<file path="config.mk">
export PLATFORM = ihp-sg13g2
export DESIGN_NAME = ex_operand_stage
export DESIGN_NICKNAME = d
export VERILOG_FILES = /design/src/rtl/ex_operand_stage.sv
export SDC_FILE = /design/constraint.sdc
export NUM_CORES = 1
export LEC_CHECK = 0
export BUFFER_PORTS_ARGS = -buffer_cell sg13g2_buf_2
export CAP_MARGIN = 20
export CORE_ASPECT_RATIO = 0.8
export CORE_MARGIN = 24
export CORE_UTILIZATION = 50
export DETAILED_ROUTE_END_ITERATION = 12
export PLACE_DENSITY = 0.87
export SYNTH_ARGS = -nofsm -noshare
export SYNTH_HDL_FRONTEND = slang
export SYNTH_SLANG_ARGS = --single-unit
</file>
<file path="constraint.sdc">
create_clock -name CLK -period 0.9 [get_ports CLK]
set_input_delay 0.045 -clock CLK [delete_from_list [all_inputs] [get_ports CLK]]
set_output_delay 0.045 -clock CLK [all_outputs]
set_load 0.02 [all_outputs]
</file>
<file path="src/rtl/ex_operand_stage.sv">
// ex_operand_stage: ID/EX pipeline register plus ALU operand select.
// Captures the decoded instruction at the stage boundary, resolves RAW
// hazards against the MEM and WB results, and drives the ALU operands.
// Optional feature macro: FORWARDING_EN. When it is undefined the
// mem_*/wb_* inputs are ignored, and upstream logic must stall on RAW hazards.
module ex_operand_stage (
  input  logic        CLK,
  input  logic        RST,
  input  logic        stall,
  input  logic        flush,
  input  logic        id_valid,
  input  logic [31:0] id_rs1_data,
  input  logic [31:0] id_rs2_data,
  input  logic [31:0] id_imm,
  input  logic [31:0] id_pc,
  input  logic [4:0]  id_rs1_addr,
  input  logic [4:0]  id_rs2_addr,
  input  logic [4:0]  id_rd_addr,
  input  logic [3:0]  id_alu_fun,
  input  logic        id_srcA_sel,
  input  logic [1:0]  id_srcB_sel,
  input  logic        id_reg_write,
  input  logic        mem_reg_write,
  input  logic [4:0]  mem_rd_addr,
  input  logic [31:0] mem_result,
  input  logic        wb_reg_write,
  input  logic [4:0]  wb_rd_addr,
  input  logic [31:0] wb_result,
  output logic [31:0] A,
  output logic [31:0] B,
  output logic [3:0]  alu_fun,
  output logic        ex_valid,
  output logic [4:0]  ex_rd_addr,
  output logic        ex_reg_write,
  output logic [31:0] ex_store_data,
  output logic [31:0] ex_pc
);

  // Control fields: these are cleared for bubbles.
  logic        valid_q, valid_d;
  logic        reg_write_q, reg_write_d;
  logic [4:0]  rd_q, rd_d;
  logic [3:0]  alu_fun_q, alu_fun_d;
  // Data fields: these may keep stale values under a bubble.
  logic [4:0]  rs1_addr_q, rs1_addr_d;
  logic [4:0]  rs2_addr_q, rs2_addr_d;
  logic [31:0] rs1_data_q, rs1_data_d;
  logic [31:0] rs2_data_q, rs2_data_d;
  logic [31:0] imm_q, imm_d;
  logic [31:0] pc_q, pc_d;
  logic        srca_q, srca_d;
  logic [1:0]  srcb_q, srcb_d;

  logic [31:0] fwd_rs1, fwd_rs2;

  // Next-state selection. Flush has priority over stall. A load with
  // id_valid low is treated as a bubble. Flush holds the data fields,
  // because nothing downstream consumes them while the control fields are clear.
  always_comb begin
    valid_d     = valid_q;
    reg_write_d = reg_write_q;
    rd_d        = rd_q;
    alu_fun_d   = alu_fun_q;
    rs1_addr_d  = rs1_addr_q;
    rs2_addr_d  = rs2_addr_q;
    rs1_data_d  = rs1_data_q;
    rs2_data_d  = rs2_data_q;
    imm_d       = imm_q;
    pc_d        = pc_q;
    srca_d      = srca_q;
    srcb_d      = srcb_q;
    if (flush) begin
      valid_d     = 1'b0;
      reg_write_d = 1'b0;
      rd_d        = 5'd0;
      alu_fun_d   = 4'd0;
    end else if (!stall) begin
      rs1_addr_d  = id_rs1_addr;
      rs2_addr_d  = id_rs2_addr;
      rs1_data_d  = id_rs1_data;
      rs2_data_d  = id_rs2_data;
      imm_d       = id_imm;
      pc_d        = id_pc;
      srca_d      = id_srcA_sel;
      srcb_d      = id_srcB_sel;
      valid_d     = id_valid;
      reg_write_d = id_valid & id_reg_write;
      rd_d        = id_valid ? id_rd_addr : 5'd0;
      alu_fun_d   = id_valid ? id_alu_fun : 4'd0;
    end
  end

  // Stage register with synchronous reset.
  always_ff @(posedge CLK) begin
    if (RST) begin
      valid_q     <= 1'b0;
      reg_write_q <= 1'b0;
      rd_q        <= 5'd0;
      alu_fun_q   <= 4'd0;
      rs1_addr_q  <= 5'd0;
      rs2_addr_q  <= 5'd0;
      rs1_data_q  <= 32'd0;
      rs2_data_q  <= 32'd0;
      imm_q       <= 32'd0;
      pc_q        <= 32'd0;
      srca_q      <= 1'b0;
      srcb_q      <= 2'd0;
    end else begin
      valid_q     <= valid_d;
      reg_write_q <= reg_write_d;
      rd_q        <= rd_d;
      alu_fun_q   <= alu_fun_d;
      rs1_addr_q  <= rs1_addr_d;
      rs2_addr_q  <= rs2_addr_d;
      rs1_data_q  <= rs1_data_d;
      rs2_data_q  <= rs2_data_d;
      imm_q       <= imm_d;
      pc_q        <= pc_d;
      srca_q      <= srca_d;
      srcb_q      <= srcb_d;
    end
  end

`ifdef FORWARDING_EN
  // Forwarding: MEM has priority over WB, and x0 is never forwarded.
  always_comb begin
    fwd_rs1 = rs1_data_q;
    fwd_rs2 = rs2_data_q;
    if (rs1_addr_q != 5'd0) begin
      if (mem_reg_write && (mem_rd_addr == rs1_addr_q))
        fwd_rs1 = mem_result;
      else if (wb_reg_write && (wb_rd_addr == rs1_addr_q))
        fwd_rs1 = wb_result;
    end
    if (rs2_addr_q != 5'd0) begin
      if (mem_reg_write && (mem_rd_addr == rs2_addr_q))
        fwd_rs2 = mem_result;
      else if (wb_reg_write && (wb_rd_addr == rs2_addr_q))
        fwd_rs2 = wb_result;
    end
  end
`else
  // Without forwarding, the operands come straight from the captured register data.
  always_comb begin
    fwd_rs1 = rs1_data_q;
    fwd_rs2 = rs2_data_q;
  end

  logic unused_fwd_inputs;
  assign unused_fwd_inputs = ^{mem_reg_write, mem_rd_addr, mem_result,
                               wb_reg_write, wb_rd_addr, wb_result,
                               rs1_addr_q, rs2_addr_q};
`endif

  // Operand muxes. Store data always follows rs2, whatever srcB selects.
  always_comb begin
    A = srca_q ? imm_q : fwd_rs1;
    unique case (srcb_q)
      2'd0:    B = fwd_rs2;
      2'd1:    B = imm_q;
      2'd2:    B = pc_q;
      default: B = 32'd0;
    endcase
  end

  assign ex_store_data = fwd_rs2;
  assign alu_fun       = alu_fun_q;
  assign ex_valid      = valid_q;
  assign ex_rd_addr    = rd_q;
  assign ex_reg_write  = reg_write_q & valid_q;
  assign ex_pc         = pc_q;

endmodule

</file>
# After elaboration in Yosys (flattened, before gate mapping)
# Index checks and enable logic that the tools add are counted.
# classes
eq_ne	2
mux	4
bitwise_logic	4
reduce_logical	3
# ops
operator	count
32-bit case mux with 3 select lines	1
32-bit 2-to-1 mux	1
5-bit 2-to-1 mux	1
4-bit 2-to-1 mux	1
1-bit bitwise AND	2
2-bit by 1-bit equality test with 1-bit output, second input constant	1
2-bit equality test, second input constant	1
2-bit logical NOT	1
1-bit NOT	2
2-bit AND reduction	1
2-bit OR reduction	1
# word_totals
register_bits	142
input_bits	232

# Logic depth before layout (Yosys ltp)
# Gate-level depths: netlist of run 1.
# depth
word_depth	2
mapped_depth	6

# Worst setup path before layout of run 1
# No wires, ideal clock.
# synth_timing
path_type	reg-to-output
startpoint	reg srcb_q[1]
endpoint	out B[28]
arrival_ns	0.690
path_slack_ns	0.165
path_stages_with_launch	7
path_cell_list	dfrbpq_1 -> buf_8 -> nor2b_1 -> buf_4 -> buf_8 -> nand2_1 -> o21ai_1
# synth_via
elab_chain_len	2
# synth_rtl
element	line_no	rtl
start: declaration	52	logic [1:0] srcb_q, srcb_d;
start signal: assignment	120	srcb_q <= srcb_d;
2-bit equality test, or another cell as far along	158	unique case (srcb_q)
32-bit case mux with 3 select lines *	158	
end: declaration	30	output logic [31:0] B,
# Every way passes the cells marked *; elsewhere a longest branch is shown, timed or not.

# Worst setup path in the final report of run 1
# layout_timing
startpoint	reg srcb_q[0]
endpoint	out B[24]
# Same word-level chain as after synthesis.

==> flow_metrics.py, run 1 <==
metrics = {
    "clocking": {
        "cts.clk_slew.worst_paths_ps": 30,
        "h-tree-depth": 5,
        "cts_num_sinks": 142,
        "cts_root_buffer": "buf_8",
        "cts_made_buffers": 49,
        "clk_latency_ps": 370,
        "cts_tree": "built",
        "clk_path_buf_depth": 3,
    },
    "setup_path": {
        "critPathTopFamily": "buffers and inverters",
        "slowest_delay_ps": 210,
        "worst_path_max_delay_cell": "dfrbpq_2",
        "cp_num_buf_inv": 3,
        "ff2ff_path_depth": 3,
        "crit_arrival_ps": 1210,
        "critical_path_peak_fanout": 8,
        "end_kind": "primary output",
        "cp.depth": 5,
        "cp-start-kind": "flop",
        "critical_path_class": "flop to primary output",
        "worstPathRequired_ps": 850,
        "cp_cell_sequence": "buf_8 -> buf_4 -> a21oi_1 -> o21ai_1 -> buf_2",
    },
    "cells_and_area": {
        "drive_gt1_share_pct": 44.1,
        "antenna_cells": 0,
        "nFillCells": 813,
        "layout.nets": 1709,
        "syn_to_final_growth_pct": 63.5,
        "post-route-cell-area_um2": 23000,
    },
    "floorplanning": {
        "rows": 39,
        "die_h_um": 198,
        "core_um2": 27700,
        "io_pins": 371,
        "die_w_um": 236,
        "tap-cell-count": 0,
        "die_area_um2": 46700,
        "initial_core_util_pct": 50.9,
    },
    "pwr": {
        "p_leak_nw": 581,
        "p_int_mw": 15.4,
        "power_frac_clock_pct": 40.5,
        "p_switching_mw": 3.79,
        "swShare_pct": 19.7,
        "peakVddDrop_v": 0.0110,
        "seqPwrFrac_pct": 47.1,
        "powerDensity_nw_per_um2": 835,
        "power_frac_comb_pct": 12.5,
    },
    "sta": {
        "min_period_ps": 1250,
        "skew_ps": 0,
        "slew_headroom_pct": 89.0,
        "rsz0062_at_grt": "yes",
        "hold_viol_final": 0,
        "tightest_slew_ps": 276,
        "slew_violations": 0,
        "finalSetupViolCount": 64,
        "fin_crit_sh_pct": 139,
        "holdWs_ps": 31.3,
        "drv_fanout": 1,
        "fmax_mhz": 800,
        "setup_slack_ps": -350,
    },
    "synthesis": {
        "synth.avg_cell_area_um2": 17.8,
        "synth_area_leaders": "dfrbpq_1 49%, nand2_1 10%, a21oi_2 9.3%",
        "seq_area_frac_synth_pct": 49.4,
        "yosys_warnings": 1,
        "syn-cell-area_um2": 14100,
        "synth.largest_area_cell": "dfrbpq_1",
        "synth.distinct_cells": 20,
        "synthCells": 792,
        "synth-seq-cells": 142,
        "yosysTopAreaCellShare_pct": 49.4,
    },
    "place": {
        "place_area_um2": 17900,
        "dpl.hpwl_mm": 30.6,
        "gp_congestion": 0.588,
        "numPortBuffers": 284,
    },
    "min_path": {
        "min_path_cells": 5,
        "hold_path.class": "primary input to flop",
    },
    "routing": {
        "drt_first_pass_iters": 5,
        "drt_iter0_drc": 899,
        "ant_nets": 0,
        "drt_wl_total_mm": 51.0,
        "num_vias": 8722,
        "drc_errors": 0,
        "via_per_inst": 5.86,
        "wl_per_cell_um": 34.3,
    },
    "global_routing": {
        "first_global_vias": 8544,
        "grt_overflow": 0,
        "track_usage_pct": 13.6,
        "grt_pass1_wl_mm": 70.2,
        "grt_max_degree": 17,
        "antenna_found_initial": 0,
    },
    "job": {
        "drv_cap": 0,
    },
    "outcome": {
        "violations": "max-fanout violations, negative setup slack",
        "outcome": "finished with violations",
    },
}
routing by layer:
layer | track usage (%) | up-vias | routed length [um]
Metal4 | 1.42 | 10 | 4370
Metal3 | 19.0 | 548 | 19600
Metal5 | 0 | - | 55
Metal2 | 36.0 | 4184 | 27000
Metal1 | - | 3980 | -
final cells by class:
cell class              instances  area, um^2  area share, %
repair buffers                561        7400           32.1
flip-flops and latches        142        6960           30.2
multi-input cells             581        6070           26.3
clock buffers                  49        1500           6.53
tie cells                     142        1030           4.47
clock inverters                14        76.2          0.331
worst register-to-register path, delay by kind of cell (launching register included):
family | cells | stage delay, ps
AND/OR/NAND/NOR | 1 | 70
flip-flops | 1 | 240
AO/OA/AOI/OAI | 1 | 70
buffers and inverters | 1 | 380
per-stage QoR:
step	cells	util (%)	power, mW	TNS, ps	setup slack [ps]
2_1_floorplan	933	-	10.0	0	165
3_3_place_gp	1263	64.5	10.7	-31.1	-14.5
3_5_place_dp	1265	64.6	10.7	-849	-98.5
4_1_cts	1487	82.0	18.8	-14920	-327
5_1_grt	1489	83.3	19.7	-18440	-406
6_report	1489	83.3	19.2	-14540	-350
cells by family after synthesis:
| logic type | share of synthesized area [%] |
|---|---|
| other | 0.0515 |
| AO/OA/AOI/OAI | 16.9 |
| AND/OR/NAND/NOR | 20.5 |
| buffers and inverters | 9.10 |
| multiplexers | 4.12 |
| flip-flops | 49.4 |
cells in the final DEF, fill, tap and decap left out, types with 27 or more instances in the layout:
master	netlist	layout
a21oi_1	74	63
buf_8	16	88
nand2_1	203	182
tiehi	1	142
dfrbpq_1	142	138
buf_16	11	27
buf_2	24	278
a21oi_2	90	101
mux2_1	32	30
nand2_2	90	111
o21ai_1	32	32
dlygate4sd3_1	0	149
buf_1	8	46
power by group through the flow:
stage | clock, mW | sequential (mW) | combinational [mW]
2_1_floorplan | 0 | 9.11 | 0.929
3_3_place_gp | 0 | 9.08 | 1.58
3_5_place_dp | 0 | 9.09 | 1.62
4_1_cts | 7.64 | 9.03 | 2.18
5_1_grt | 8.08 | 9.06 | 2.52
6_report | 7.79 | 9.05 | 2.40
cells in the mapped netlist:
library cell	count
buf_16	11
and2_1	1
nand2_2	90
a22oi_1	10
or2_1	2
buf_8	16
a21oi_1	74
a21oi_2	90
nor2b_1	34
mux2_1	32
buf_1	8
nor2_1	11
nand2_1	203
buf_4	9
tiehi	1
buf_2	24
dfrbpq_1	142
o21ai_1	32
nand3b_1	1
nor2_2	1
sequential cells by signal (all words and copies together) (netlist names):
signal	flops
srca_q	1
reg_write_q	1
ex_valid	1
fwd_rs1	32
ex_rd_addr	5
ex_pc	32
alu_fun	4
ex_store_data	32
imm_q	32
srcb_q	2
final timing paths:
check / startpoint / to / slack [ps]
hold / removal: id_valid / alu_fun[2] / 30
setup reg to reg: imm_q[16] / imm_q[16] / 20
hold reg to reg: fwd_rs1[30] / fwd_rs1[30] / 290
setup / recovery: srcb_q[0] / B[24] / -350
timing repair:
action | 4_1_cts | 5_1_grt
hold buffers | 150 | 0
resized for setup | 73 | 64
pin swaps | 6 | 21
endpoints found under the hold margin | 142 | 0
setup buffers | 9 | 3
endpoints found under the setup margin | 64 | 70
Note: power is estimated with default switching activity, not from simulation.
==> run 2: changes to the inputs <==
==> constraint.sdc (replaced) <==
create_clock -name CLK -period 1.4 [get_ports CLK]
set_input_delay 0.07 -clock CLK [delete_from_list [all_inputs] [get_ports CLK]]
set_output_delay 0.07 -clock CLK [all_outputs]
set_load 0.02 [all_outputs]
==> run 2 against run 1 <==
Net effect: the flow finishes with violations (max-fanout violations); utilization is 5.7 points lower; clock skew stayed put; sequential share of layout area is 2.2 points higher; clock power is 37% lower; combinational power is 46% lower; largest cell class is now sequential cells; highest routed layer unchanged.
==> flow_metrics.py, run 2 (synthesized netlist as in run 1, its figures left out) <==
metrics = {
    "cells_and_area": {
        "final_common_cell": "buf_2",
        "fin_util_pct": 77.6,
        "drive_gt1_share_pct": 37.9,
        "final_cell_mix": "306 x buf_2, 203 x nand2_1, 150 x dlygate4sd3_1",
        "layout.nets": 1689,
        "syn_to_final_growth_pct": 52.3,
        "antenna_cells": 0,
        "post-route-cell-area_um2": 21500,
    },
    "place": {
        "dpl.hpwl_mm": 30.1,
        "numPortBuffers": 284,
        "dp_slack_ps": 202,
        "place_area_um2": 17300,
        "gp_congestion": 0.586,
    },
    "sta": {
        "holdWs_ps": 31.1,
        "drv_fanout": 1,
        "slew_headroom_pct": 88.3,
        "hold_viol_final": 0,
        "fin_crit_sh_pct": 97.3,
        "finalSetupViolCount": 0,
        "slew_violations": 0,
        "fmax_mhz": 734,
        "skew_ps": 0,
        "min_period_ps": 1360,
        "rsz0062_at_grt": "yes",
        "fin_setup_tns_ps": 0,
        "setup_slack_ps": 37.8,
        "tightest_slew_ps": 293,
    },
    "pwr": {
        "p_leak_nw": 610,
        "powerDensity_nw_per_um2": 561,
        "power_frac_comb_pct": 10.8,
        "peakVddDrop_v": 0.0166,
        "swShare_pct": 18.9,
        "seqPwrFrac_pct": 48.2,
        "p_switching_mw": 2.28,
        "p_int_mw": 9.76,
        "power_frac_clock_pct": 41.0,
    },
    "routing": {
        "drt_wl_total_mm": 45.6,
        "via_per_inst": 5.61,
        "drt_first_pass_iters": 5,
        "ant_nets": 0,
        "drc_errors": 0,
        "num_vias": 8243,
        "drt_iter0_drc": 707,
        "wl_per_cell_um": 31.0,
    },
    "setup_path": {
        "critical_path_class": "flop to primary output",
        "critical_path_peak_fanout": 8,
        "ff2ff_path_depth": 4,
        "rr_startpoint": "reg_write_q",
        "crit_arrival_ps": 1290,
        "cp-start-kind": "flop",
        "end_kind": "primary output",
        "r2r_end": "reg_write_q",
        "worstPathRequired_ps": 1330,
        "reg2reg_slack_ps": 140,
    },
    "clocking": {
        "cts_num_sinks": 142,
        "cts.clk_slew.worst_paths_ps": 30,
        "clk_latency_ps": 370,
        "cts_root_buffer": "buf_8",
        "cts_tree": "built",
        "h-tree-depth": 5,
        "cts_made_buffers": 49,
        "clk_path_buf_depth": 3,
    },
    "min_path": {
        "min_path_cells": 3,
        "hold_start": "RST",
        "hold_path.class": "primary input to flop",
        "hold_end": "fwd_rs1[29]",
    },
    "outcome": {
        "outcome": "finished with violations",
        "violations": "max-fanout violations",
    },
    "global_routing": {
        "first_global_vias": 8285,
        "track_usage_pct": 12.7,
        "grt_overflow": 0,
        "grt_pass1_wl_mm": 66.1,
        "grt_max_degree": 17,
        "antenna_found_initial": 0,
    },
    "floorplanning": {
        "io_pins": 371,
        "tap-cell-count": 0,
        "die_h_um": 198,
        "rows": 39,
        "die_w_um": 236,
        "die_area_um2": 46700,
        "initial_core_util_pct": 50.9,
        "core_um2": 27700,
    },
    "job": {
        "drv_cap": 0,
    },
}
-- run 2: cell types whose count changed in the layout (fill, tap and decap cells not counted), sizes merged --
cell         before  now
buf             461  440
dlygate4sd3     149  150
-- run 2: timing repair --
action | CTS | global route
setup endpoints to repair | 43 | 36
hold endpoints to repair | 142 | 0
setup buffers | 0 | 1
hold buffers | 150 | 0
gates resized for setup | 12 | 15
-- run 2: per-layer routing --
| layer | wire length (um) | track usage, % | part of all wire [%] |
|---|---|---|---|
| Metal2 | 23800 | 32.9 | 52 |
| Metal3 | 18500 | 18.5 | 41 |
| Metal4 | 3130 | 1.15 | 6.9 |
| Metal5 | 93 | 0 | 0.20 |
-- run 2: final cells by class --
cell class,instances,area [um^2]
clock buffer,49,1500
clock inverter,14,76.2
fill,1019,6200
multi-input combinational,581,5850
sequential,142,6960
tie,142,1030
timing repair buffer,541,6040
-- run 2: how the worst max path moves through the flow --
stage                          from          end  slack, ps  cells past startpoint
after global routing      srcb_q[0]        B[12]        -70                      7
after CTS                    srca_q        A[16]        -30                      4
after global placement        stall  fwd_rs1[30]        230                      6
final                     srcb_q[0]        B[12]         40                      7
after detailed placement  srcb_q[1]        B[20]        200                      5
after floorplan           srcb_q[1]        B[28]        640                      6
-- run 2: metrics by stage --
| stage | power (mW) | cells |
|---|---|---|
| after floorplan | 6.46 | 933 |
| after global placement | 6.79 | 1255 |
| after detailed placement | 6.81 | 1255 |
| after CTS | 12.0 | 1468 |
| after global routing | 12.4 | 1469 |
| final | 12.0 | 1469 |
-- run 2: critical path: stages, from the launching register on --
cell and delay (ps):
dfrbpq_2 220, buf_4 130, buf_4 120, buf_4 120
nor2b_1 50, a21oi_1 100, o21ai_1 70, buf_2 120
-- run 2: power by group through the flow --
stage | combinational (mW) | sequential [mW] | clock, mW
floorplan | 0.597 | 5.86 | 0
global placement | 0.952 | 5.83 | 0
detailed placement | 0.972 | 5.84 | 0
CTS | 1.24 | 5.80 | 4.92
global route | 1.39 | 5.81 | 5.15
finish | 1.30 | 5.80 | 4.93
